[src/rtl/uart_tx_arbiter.sv]
`default_nettype none
// ============================================================================
//  Module      : uart_tx_arbiter
//  Description : Shares one UART transmitter between several requesters.
//                A pending requester is picked round-robin, its word is
//                captured and presented on T_W_o with write_o held high
//                until the UART reports T_locked_i. The arbiter then waits
//                for the UART to go idle before serving the next requester.
//                If the UART never locks within LOCK_TIMEOUT cycles the
//                transfer is dropped and timeout_err_o pulses for one cycle.
//  Ports       :
//    clk            in   system clock, rising edge
//    rst_n          in   asynchronous active-low reset
//    req_i          in   [REQUESTERS]            request level per requester
//    data_i         in   [REQUESTERS*WORD_WIDTH] word of requester i at
//                                                [i*WORD_WIDTH +: WORD_WIDTH]
//    grant_o        out  [REQUESTERS]  one-hot pulse, word captured
//    owner_o        out  [OW]          current / most recent owner index
//    busy_o         out  transfer in progress
//    write_o        out  UART write request
//    T_W_o          out  [WORD_WIDTH]  word presented to the UART
//    T_locked_i     in   UART transmitter busy flag
//    timeout_err_o  out  one-cycle pulse when a transfer is aborted
//  Revision    : 1.0  initial release
// ============================================================================
module uart_tx_arbiter #(
    parameter int REQUESTERS   = 4,
    parameter int WORD_WIDTH   = 8,
    parameter int LOCK_TIMEOUT = 255,
    localparam int OW = (REQUESTERS > 1) ? $clog2(REQUESTERS) : 1
) (
    input  logic                             clk,
    input  logic                             rst_n,
    input  logic [REQUESTERS-1:0]            req_i,
    input  logic [REQUESTERS*WORD_WIDTH-1:0] data_i,
    output logic [REQUESTERS-1:0]            grant_o,
    output logic [OW-1:0]                    owner_o,
    output logic                             busy_o,
    output logic                             write_o,
    output logic [WORD_WIDTH-1:0]            T_W_o,
    input  logic                             T_locked_i,
    output logic                             timeout_err_o
);

    // Timer only has to count up to LOCK_TIMEOUT-1.
    localparam int            TW           = (LOCK_TIMEOUT > 1) ? $clog2(LOCK_TIMEOUT) : 1;
    localparam logic [TW-1:0] TIMER_LIMIT  = TW'(LOCK_TIMEOUT - 1);
    localparam logic [OW-1:0] LAST_RESET   = OW'(REQUESTERS - 1);

    typedef enum logic [1:0] {
        ST_IDLE      = 2'd0,
        ST_WAIT_LOCK = 2'd1,
        ST_WAIT_FREE = 2'd2
    } state_e;

    state_e                  state_q;
    logic [OW-1:0]           last_q;
    logic [TW-1:0]           timer_q;
    logic [REQUESTERS-1:0]   grant_q;
    logic [OW-1:0]           owner_q;
    logic                    busy_q;
    logic                    write_q;
    logic [WORD_WIDTH-1:0]   tw_q;
    logic                    timeout_err_q;

    logic [OW-1:0]           w_sel;
    logic [OW-1:0]           w_idx;
    logic                    w_found;
    logic [REQUESTERS-1:0]   w_onehot;
    logic [WORD_WIDTH-1:0]   w_word;

    // ------------------------------------------------------------------------
    // Round-robin pick: first set request starting just after the last
    // owner, ascending with wrap. Only used when req_i is non-zero.
    // ------------------------------------------------------------------------
    always_comb begin
        w_sel   = last_q;
        w_idx   = '0;
        w_found = 1'b0;
        for (int i = 1; i <= REQUESTERS; i++) begin
            w_idx = OW'((int'(last_q) + i) % REQUESTERS);
            if (!w_found && req_i[w_idx]) begin
                w_sel   = w_idx;
                w_found = 1'b1;
            end
        end
    end

    always_comb begin
        w_onehot = REQUESTERS'(1) << w_sel;
        w_word   = data_i[int'(w_sel)*WORD_WIDTH +: WORD_WIDTH];
    end

    // ------------------------------------------------------------------------
    // Arbitration / handshake state machine with registered outputs.
    // ------------------------------------------------------------------------
    always_ff @(posedge clk or negedge rst_n) begin
        if (!rst_n) begin
            state_q       <= ST_IDLE;
            last_q        <= LAST_RESET;
            timer_q       <= '0;
            grant_q       <= '0;
            owner_q       <= LAST_RESET;
            busy_q        <= 1'b0;
            write_q       <= 1'b0;
            tw_q          <= '0;
            timeout_err_q <= 1'b0;
        end else begin
            // Both strobes are single-cycle pulses.
            grant_q       <= '0;
            timeout_err_q <= 1'b0;

            case (state_q)
                ST_IDLE: begin
                    // A UART locked by someone else blocks new grants.
                    if ((|req_i) && !T_locked_i) begin
                        tw_q    <= w_word;
                        grant_q <= w_onehot;
                        owner_q <= w_sel;
                        last_q  <= w_sel;
                        write_q <= 1'b1;
                        busy_q  <= 1'b1;
                        timer_q <= '0;
                        state_q <= ST_WAIT_LOCK;
                    end
                end

                ST_WAIT_LOCK: begin
                    // Lock is checked first so it wins over a simultaneous
                    // timer expiry.
                    if (T_locked_i) begin
                        write_q <= 1'b0;
                        state_q <= ST_WAIT_FREE;
                    end else if (timer_q == TIMER_LIMIT) begin
                        write_q       <= 1'b0;
                        timeout_err_q <= 1'b1;
                        busy_q        <= 1'b0;
                        state_q       <= ST_IDLE;
                    end else begin
                        timer_q <= timer_q + TW'(1);
                    end
                end

                ST_WAIT_FREE: begin
                    if (!T_locked_i) begin
                        busy_q  <= 1'b0;
                        state_q <= ST_IDLE;
                    end
                end

                default: begin
                    write_q <= 1'b0;
                    busy_q  <= 1'b0;
                    state_q <= ST_IDLE;
                end
            endcase
        end
    end

    assign grant_o       = grant_q;
    assign owner_o       = owner_q;
    assign busy_o        = busy_q;
    assign write_o       = write_q;
    assign T_W_o         = tw_q;
    assign timeout_err_o = timeout_err_q;

endmodule
`default_nettype wire

[config.mk]
export PLATFORM = ihp-sg13g2
export DESIGN_NAME = uart_tx_arbiter
export DESIGN_NICKNAME = d
export VERILOG_FILES = /design/src/rtl/uart_tx_arbiter.sv
export SDC_FILE = /design/constraint.sdc
export NUM_CORES = 1
export LEC_CHECK = 0
export BUFFER_PORTS_ARGS = -buffer_cell sg13g2_buf_4
export CAP_MARGIN = 20
export CORE_ASPECT_RATIO = 0.75
export CORE_MARGIN = 22
export CORE_UTILIZATION = 30
export CTS_CLUSTER_DIAMETER = 30
export DETAILED_ROUTE_END_ITERATION = 10
export GPL_TIMING_DRIVEN = 1
export SYNTH_ARGS = -nofsm -noshare
export SYNTH_HDL_FRONTEND = slang
export SYNTH_SLANG_ARGS = --single-unit
[constraint.sdc]
create_clock -name clk -period 1.97 [get_ports clk]
set_clock_uncertainty 0.1 [all_clocks]
set_input_delay 0.0985 -clock clk [delete_from_list [all_inputs] [get_ports clk]]
set_output_delay 0.0985 -clock clk [all_outputs]
set_load 0.02 [all_outputs]
==> impl_metrics.ini, run 1 <==
[routing]
vias = 1234
first_iter_violations = 71
dr.pass1.iters = 4
viasPerCell = 5.58
drtAntennaViolNets = 0
detail_route.wl_per_cell_um = 25.5
drt_drc_violations_left = 0
drt-total-wl_mm = 5.64

[die]
core_region_area_um2 = 8650
tapCellCount = 0
die_height_um = 126
die_area_um2 = 19300
start_util = 0.311
rows = 21
die_w_um = 153
io_pins = 56

[placed_design]
port-buffer-count = 55
gp_congestion = 0.545
dp_hpwl_mm = 4.68

[job]
maxCapViolations = 0

[clock_network]
cts_tree = done
clockRootBuffer = buf_4
cts_buffer_depth = 2
clock-sinks = 27
clock_latency_ns = 0.19
cts.clk_slew.worst_paths_ns = 0.05
h-tree-depth = 2
cts_made_buffers = 5

[synthesis]
synthCells = 154
syn_avg_cell_area_um2 = 17.5
syn-num-nets = 193
yosysSeqAreaShare = 0.492
ys_ff_latch = 27
yosysWarnings = 1
ys_types = 27
synth_area_um2 = 2690

[critical_path]
critPathLaunchType = register
rrSetupSlack_ns = 0.39
critPathMaxFanout = 8
worstSetupPathType = reg2reg
worstSetupEndpointType = register
crit_arrival_ns = 1.57
required_ns = 1.95

[global_routing]
gr-total-overflow = 0
track_usage = 0.0410
grt_pass1_wl_mm = 8.73
grt_max_degree = 9
antenna_found_initial = 0
grt_pass1_vias = 1356

[power_and_ir_drop]
pwr-share-seq = 0.545
clockPowerShare = 0.111
total_leakage_power_nw = 340
ir_drop_mv = 9.84
switching_share = 0.253
power.internal_mw = 1.37
power_density_nw_per_um2 = 517
combPwrFrac = 0.344
p_switching_mw = 0.465

[timing]
clock.fmax_mhz = 632
rsz0062_at_grt = false
drv_fanout = 0
fin_crit_sh = 0.804
drv_slew = 0
fin_crit_ns = 1.58
fin_setup_tns_ns = 0
worst_pin_slew_ns = 0.256
setup_viol = 0
hold_viol_final = 0
max_slew_margin = 0.898

[status]
status = complete, no violations

[cells_and_area]
antenna_cells = 0
finalNetCount = 261
layout-drive-gt1-share = 0.285
regArea_um2 = 1320
fin_util = 0.411
multiInputGateArea_um2 = 1210
layout_commonest_cell = buf_4
layout_common_cells = buf_4, dfrbpq_1, nand2_1, nor2_1, mux2_1
fillers = 547
syn2layout_area_growth_pct = 32.1

[min_path]
hold_path.class = in2reg
-- layer usage --
layer   vias up  track usage  wire, um
Metal1      687            -         -
Metal2      535        0.101      3060
Metal3       12       0.0673      2540
Metal4        0            0        35
Metal5        -            0         0
-- synthesized netlist by cell type --
library cell,instances,area [um2]
a21o_1,5,63.5
a21oi_1,5,45.4
a221oi_1,1,14.5
a22oi_1,9,97.6
and2_1,2,18.1
and3_1,1,12.7
buf_1,2,14.5
buf_16,1,45.4
buf_4,1,14.5
buf_8,2,47.2
dfrbpq_1,27,1320
inv_1,7,38.1
mux2_1,17,308
nand2_1,24,174
nand2b_1,2,18.1
nand3_1,2,18.1
nand4_1,1,10.9
nor2_1,17,123
nor2_2,2,21.8
nor2b_1,1,9.07
nor3_1,5,45.4
nor4_1,3,32.7
o21ai_1,7,63.5
or2_1,3,27.2
or4_1,2,29.0
xnor2_1,4,58.1
xor2_1,1,14.5
-- final cells by class --
cell class,instances,area share
Clock inverter,1,0.00153
Inverter,7,0.0107
Multi-Input combinational cell,114,0.340
Timing Repair Buffer,67,0.255
Sequential cell,27,0.373
Clock buffer,5,0.0204
-- cell families (layout without fill, tap and decap cells) --
kind of cell / count (synthesis) / count (layout) / share of synthesized area
AND/OR/NAND/NOR: 65 / 65 / 0.201
AO/OA/AOI/OAI: 27 / 27 / 0.106
flip-flops: 27 / 27 / 0.492
multiplexers: 17 / 17 / 0.115
buffers and inverters: 13 / 80 / 0.0594
XOR/XNOR: 5 / 5 / 0.0270
-- timing repair --
item,4_1_cts,5_1_grt
setup buffers,0,0
endpoints found under the hold margin,3,0
gates resized for setup,0,0
hold buffers,2,0
-- registers in the layout (all words and copies together) (netlist names) --
| name | cells |
|---|---|
| T_W_o | 8 |
| busy_o | 1 |
| grant_o | 4 |
| owner_o | 2 |
| state_q | 2 |
| timeout_err_o | 1 |
| timer_q | 8 |
| write_o | 1 |
-- stage by stage --
stage	setup slack, ns	power (mW)	std cells	area (um2)	hold WS, ns
floorplan	0.735	1.45	154	2690	0.0850
global placement	0.459	1.64	213	3440	0.165
detailed placement	0.387	1.65	213	3440	0.169
CTS	0.370	1.85	221	3550	0.0628
global route	0.272	1.92	221	3550	0.0605
finish	0.387	1.84	221	3550	0.0729
-- power groups by stage --
stage          Clock, mW  Sequential [mW]  Combinational [mW]
6_report           0.204             1.00               0.630
5_1_grt            0.233             1.01               0.680
4_1_cts            0.212             1.00               0.640
3_5_place_dp           0             1.01               0.637
3_3_place_gp           0             1.01               0.629
2_1_floorplan          0             1.05               0.401
-- worst paths after layout --
check,start,depth (start not counted),end
max in group asynchronous,rst_n,4,timer_q[0]$_DFFE_PN0P_
worst max-delay path,owner_o[1]$_DFFE_PN1P_,8,T_W_o[3]$_DFFE_PN0P_
worst min register to register,timer_q[5]$_DFFE_PN0P_,1,timer_q[5]$_DFFE_PN0P_
min in group asynchronous,rst_n,2,T_W_o[3]$_DFFE_PN0P_
worst min-delay path,data_i[23],4,T_W_o[7]$_DFFE_PN0P_
worst max register to register,owner_o[1]$_DFFE_PN1P_,8,T_W_o[3]$_DFFE_PN0P_
-- worst max-delay path, cell delays in order (launching register included) --
cell and delay [ns]:
dfrbpq_1 0.21, buf_1 0.14, nor2_1 0.07, a221oi_1 0.23, buf_1 0.21, buf_2 0.19, mux2_1 0.19, a22oi_1 0.08
nand2_1 0.06
(Power assumes the default switching activity.)
==> run 2, diff against run 1 <==
ABC_AREA = 1   (was not set)
clock period = 1.3 ns   (was 1.97 ns; I/O delays follow)
==> run 2 against run 1 <==
Effect of this change: the flow now finishes with violations (setup timing); die area is 14% higher; clock-buffer cell count up 2; sequential cell count unchanged; final area rose by 35%; area after synthesis is 21% higher; worst hold slack gained 0.023 ns; register-to-register slack got worse by 0.55 ns; utilization rose by 5.0 points; largest cell class is now multi-input combinational cells.
==> impl_metrics.ini, run 2 <==
[status]
status = finished, violations left
violations = setup timing

[cells_and_area]
layout_common_cells = buf_4, nand2_1, buf_1, nand3_1, inv_1
layout_commonest_cell = buf_4
layout-drive-gt1-share = 0.366
antenna_cells = 0
syn2layout_area_growth_pct = 47.6
finalNetCount = 407

[timing]
fin_setup_tns_ns = -1.85
rsz0062_at_grt = true
drv_fanout = 0
worst_pin_slew_ns = 0.228
fin_crit_sh = 1.12
max_slew_margin = 0.909
clock.fmax_mhz = 685
worst_slack_ns = -0.160
fin_crit_ns = 1.46
setup_viol = 15
drv_slew = 0
hold_viol_final = 0

[die]
rows = 23
start_util = 0.312
io_pins = 56
die_height_um = 134
tapCellCount = 0
die_w_um = 164
core_region_area_um2 = 10400
die_area_um2 = 22000

[synthesis]
ys_top_cells_by_area = dfrbpq_1, nand2_1, nand3_1, nor2_1, inv_1
yosysTopAreaCellShare = 0.408
ys_types = 24
yosysWarnings = 1
syn-num-nets = 297
yosys_most_used_dff = dfrbpq_1
synth_top_cell_by_area = dfrbpq_1
synth_common_cells = nand2_1, inv_1, nand3_1
syn_avg_cell_area_um2 = 12.6
yosysSeqAreaShare = 0.408
ys_ff_latch = 27
yosysMostFrequentCell = nand2_1
synth_area_um2 = 3240
synthCells = 258

[routing]
route.metal3.wl_mm = 3.40
drt-total-wl_mm = 7.78
detail_route.wl_per_cell_um = 21.1
wl_metal2_mm = 4.20
viasPerCell = 5.09
dr.pass1.iters = 4
wl_metal4_um = 178
drt_drc_violations_left = 0
vias = 1879
drtAntennaViolNets = 0
first_iter_violations = 77

[global_routing]
grt_pass1_vias = 2052
gr-total-overflow = 0
grt_pass1_wl_mm = 12.1
grt_max_degree = 9
antenna_found_initial = 0
track_usage = 0.0478

[power_and_ir_drop]
power_density_nw_per_um2 = 1150
ir_drop_mv = 17.8
total_leakage_power_nw = 379

[critical_path]
r2r-start = owner_o[0]$_DFFE_PN1P_
critPathMaxFanout = 8
r2r-end = T_W_o[5]$_DFFE_PN0P_
rrSetupSlack_ns = -0.16
crit_arrival_ns = 1.44
worstSetupPathType = reg2reg
critPathLaunchType = register
rr_worst_depth = 13
worstSetupEndpointType = register
required_ns = 1.28

[clock_network]
clock_latency_ns = 0.19
h-tree-depth = 2
clock-sinks = 27
clockRootBuffer = buf_4
cts.clk_slew.worst_paths_ns = 0.05
cts_made_buffers = 5
cts_buffer_depth = 2
cts_tree = done

[placed_design]
port-buffer-count = 55
gp_congestion = 0.538
dp_slack_ns = -0.188
dp_hpwl_mm = 6.23

[job]
maxCapViolations = 0

[min_path]
worstHoldStart = data_i[10]
hold_path.class = in2reg
holdPathStages = 6
hold_end = T_W_o[2]$_DFFE_PN0P_
==> run 2: cell types whose count changed after synthesis, moves of 4 or more <==
| cell | change |
|---|---|
| mux2_1 | -17 |
| nand2_1 | +42 |
| inv_1 | +27 |
| nand2b_1 | +11 |
| nor2_1 | +10 |
| nand2b_2 | +5 |
| o21ai_1 | +6 |
| nand3b_1 | +9 |
| a22oi_1 | -9 |
| nand3_1 | +29 |
| a21o_1 | -4 |
==> run 2: per-stage QoR <==
step                      power [mW]  instance area, um2  cells  utilization  hold WS [ns]
after CTS                       5.16                4550    362        0.438        0.0854
after floorplan                 3.53                3260    258            -        0.0251
final                           5.49                4790    369        0.461        0.0962
after detailed placement        4.70                4310    342        0.415         0.122
after global routing            5.94                4790    369        0.461         0.104
after global placement          4.66                4310    342        0.415         0.124
==> run 2: worst max-delay path, stage by stage, from the launching register on <==
cell and delay, ns:
dfrbpq_2 0.22, buf_2 0.10, o21ai_1 0.13, nor2_2 0.07, buf_1 0.07, o21ai_1 0.11, nand2_2 0.11, nand2_2 0.08
buf_8 0.10, nand2b_1 0.06, nand3_1 0.05, nand2_1 0.06, nand2_1 0.04, nand2_1 0.04
==> run 2: final cells by class <==
type | instances | area (um2)
timing repair buffer | 110 | 1360
clock buffer | 7 | 87.1
inverter | 36 | 223
fill | 663 | 5600
clock inverter | 1 | 5.44
sequential | 27 | 1330
multi-input combinational | 188 | 1780
==> run 2: what timing repair did <==
action	CTS	global route
pin swaps	9	29
hold endpoints to repair	5	0
setup endpoints to repair	17	25
hold buffers	2	0
setup buffers	10	9
gates resized for setup	10	44
==> run 2: how the worst max path moves through the flow <==
stage | from | endpoint | slack (ns) | cells past startpoint
after global routing | owner_o[0]$_DFFE_PN1P_ | T_W_o[3]$_DFFE_PN0P_ | -0.27 | 13
after detailed placement | owner_o[0]$_DFFE_PN1P_ | T_W_o[0]$_DFFE_PN0P_ | -0.19 | 14
final | owner_o[0]$_DFFE_PN1P_ | T_W_o[5]$_DFFE_PN0P_ | -0.16 | 13
after global placement | owner_o[0]$_DFFE_PN1P_ | T_W_o[7]$_DFFE_PN0P_ | -0.13 | 14
after CTS | owner_o[0]$_DFFE_PN1P_ | T_W_o[0]$_DFFE_PN0P_ | -0.14 | 14
after floorplan | owner_o[0]$_DFFE_PN1P_ | T_W_o[4]$_DFFE_PN0P_ | -0.04 | 13
==> run 2: routing by layer <==
layer   up-vias  part of all wire  global-route usage
Metal4        0             0.023            0.000841
Metal5        -                 0                   0
Metal1     1058                 -                   -
Metal2      779              0.54               0.118
Metal3       42              0.44              0.0773
==> run 2: power breakdown <==
part / internal [mW] / switching [mW]
registers: 1.56 / 0.138
clock network: 0.162 / 0.170
logic: 1.68 / 1.78
==> run 2: kinds of logic after synthesis <==
family	after synthesis	share of synthesized area
simple gates	166	0.435
buf+inv	43	0.0907
compound gates	20	0.0571
xor+xnor	2	0.00895
flops	27	0.408
==> run 3, diff against run 2 <==
CAP_MARGIN = not set   (was 20)
CTS_CLUSTER_SIZE = 7   (was not set)
RECOVER_POWER = 50   (was not set)
==> run 3 against run 2 <==
Effect of this change: the flow still finishes with violations (setup timing); die area unchanged; worst setup slack improved by 0.0028 ns; highest routed layer unchanged; largest cell class unchanged; register-to-register slack about the same; sequential share of layout area increased by 0.69 points; first-iteration DRC count increased by 21%; global-route usage unchanged; largest power group unchanged; sequential cell count unchanged; clock-buffer cell count unchanged.
==> impl_metrics.ini, run 3 (synthesis results as in run 2) <==
[status]
status = finished, violations left
violations = setup timing

[critical_path]
rr_worst_depth = 13
required_ns = 1.28
rrSetupSlack_ns = -0.16
worstSetupStartpoint = owner_o[0]$_DFFE_PN1P_
crit_end = T_W_o[5]$_DFFE_PN0P_
crit_arrival_ns = 1.44
critPathMaxFanout = 8
worstSetupPathType = reg2reg
worstSetupEndpointType = register
r2r-start = owner_o[0]$_DFFE_PN1P_
r2r-end = T_W_o[5]$_DFFE_PN0P_
critPathLaunchType = register

[power_and_ir_drop]
pwr-share-seq = 0.315
switching_share = 0.387
total_power_mw = 5.37
power_density_nw_per_um2 = 1150
ir_drop_mv = 17.5
power.internal_mw = 3.29
total_leakage_power_nw = 383
clockPowerShare = 0.062
p_switching_mw = 2.08
combPwrFrac = 0.623

[cells_and_area]
layout-drive-gt1-share = 0.322
finalNetCount = 407
antenna_cells = 0
fillers = 669
layout_commonest_cell = buf_1
layout_common_cells = buf_1, nand2_1, buf_4, nand3_1, inv_1
syn2layout_area_growth_pct = 44.0

[die]
rows = 23
die_w_um = 164
start_util = 0.312
die_height_um = 134
core_region_area_um2 = 10400
tapCellCount = 0
die_area_um2 = 22000
io_pins = 56

[routing]
dr.pass1.iters = 4
wl_metal2_mm = 4.25
drt-total-wl_mm = 7.79
drt_drc_violations_left = 0
drtAntennaViolNets = 0
vias = 1884
wl_metal4_um = 139
detail_route.wl_per_cell_um = 21.1
route.metal3.wl_mm = 3.40
first_iter_violations = 93
viasPerCell = 5.11

[placed_design]
dp_hpwl_mm = 6.23
port-buffer-count = 55
gp_congestion = 0.538
dp_slack_ns = -0.188

[timing]
rsz0062_at_grt = true
clock.fmax_mhz = 686
fin_crit_sh = 1.12
finalHoldWorstSlack_ns = 0.0963
setup_viol = 16
drv_fanout = 0
drv_slew = 0
max_slew_margin = 0.909
hold_viol_final = 0
worst_slack_ns = -0.158
worst_pin_slew_ns = 0.228
fin_crit_ns = 1.46
fin_setup_tns_ns = -1.90

[clock_network]
h-tree-depth = 2
clock_latency_ns = 0.19
cts_tree = done
cts_made_buffers = 5
cts_buffer_depth = 2
cts.clk_slew.worst_paths_ns = 0.05
clockRootBuffer = buf_4
clock-sinks = 27

[job]
maxCapViolations = 0

[global_routing]
antenna_found_initial = 0
grt_max_degree = 9
gr-total-overflow = 0
track_usage = 0.0478
grt_pass1_vias = 2052
grt_pass1_wl_mm = 12.1

[min_path]
hold_path.class = in2reg
[run 3: changes by cell type in the layout (fill, tap and decap cells not counted)]
cell,previous run,this run
buf_1,36,52
buf_4,62,46
[run 3: how the worst min path moves through the flow]
stage	from	end	slack, ns	cells past startpoint
after floorplan	T_locked_i	timeout_err_o$_DFF_PN0_	0.03	1
after global placement	T_locked_i	timeout_err_o$_DFF_PN0_	0.12	2
after detailed placement	T_locked_i	timeout_err_o$_DFF_PN0_	0.12	2
after CTS	data_i[31]	T_W_o[7]$_DFFE_PN0P_	0.09	6
after global routing	data_i[15]	T_W_o[7]$_DFFE_PN0P_	0.10	6
final	data_i[10]	T_W_o[2]$_DFFE_PN0P_	0.1	6
[run 3: critical path, cell delays in order, from the launching register on]
cell      delay (ns)
dfrbpq_2        0.22
buf_2           0.10
o21ai_1         0.13
nor2_2          0.07
buf_1           0.07
o21ai_1         0.11
nand2_2         0.11
nand2_2         0.08
buf_8           0.10
nand2b_1        0.06
nand3_1         0.05
nand2_1         0.06
nand2_1         0.04
nand2_1         0.04
[run 3: power groups by stage]
stage / clock (mW) / combinational, mW / sequential (mW)
final: 0.332 / 3.34 / 1.69
after global routing: 0.374 / 3.72 / 1.72
after CTS: 0.343 / 3.12 / 1.70
after detailed placement: 0 / 2.99 / 1.71
after global placement: 0 / 2.95 / 1.71
after floorplan: 0 / 1.74 / 1.79
[run 3: repair_timing]
action / in CTS / in global routing
endpoints found under the setup margin: 17 / 25
setup buffers: 10 / 9
hold endpoints to repair: 5 / 0
hold buffers: 2 / 0
gates resized for setup: 10 / 44
pin swaps: 9 / 29
[run 3: per-stage QoR]
step	instances	cell area (um2)	util
after detailed placement	342	4310	0.415
after global routing	369	4670	0.449
after CTS	362	4550	0.438
final	369	4670	0.449
after floorplan	258	3260	-
after global placement	342	4310	0.415
[run 3: layout make-up]
class	count	area, um2	area share
multi-input cells	188	1780	0.381
flip-flops and latches	27	1330	0.284
repair buffers	110	1250	0.267
inverters	36	223	0.0478
clock buffers	7	87.1	0.0186
clock inverters	1	5.44	0.00117
[run 3: metal layers]
layer | share of wire | vias to the layer above | global-route usage
Metal1 | - | 1058 | -
Metal2 | 0.55 | 790 | 0.118
Metal3 | 0.44 | 36 | 0.0773
Metal4 | 0.018 | 0 | 0.000841
Metal5 | 0 | - | 0
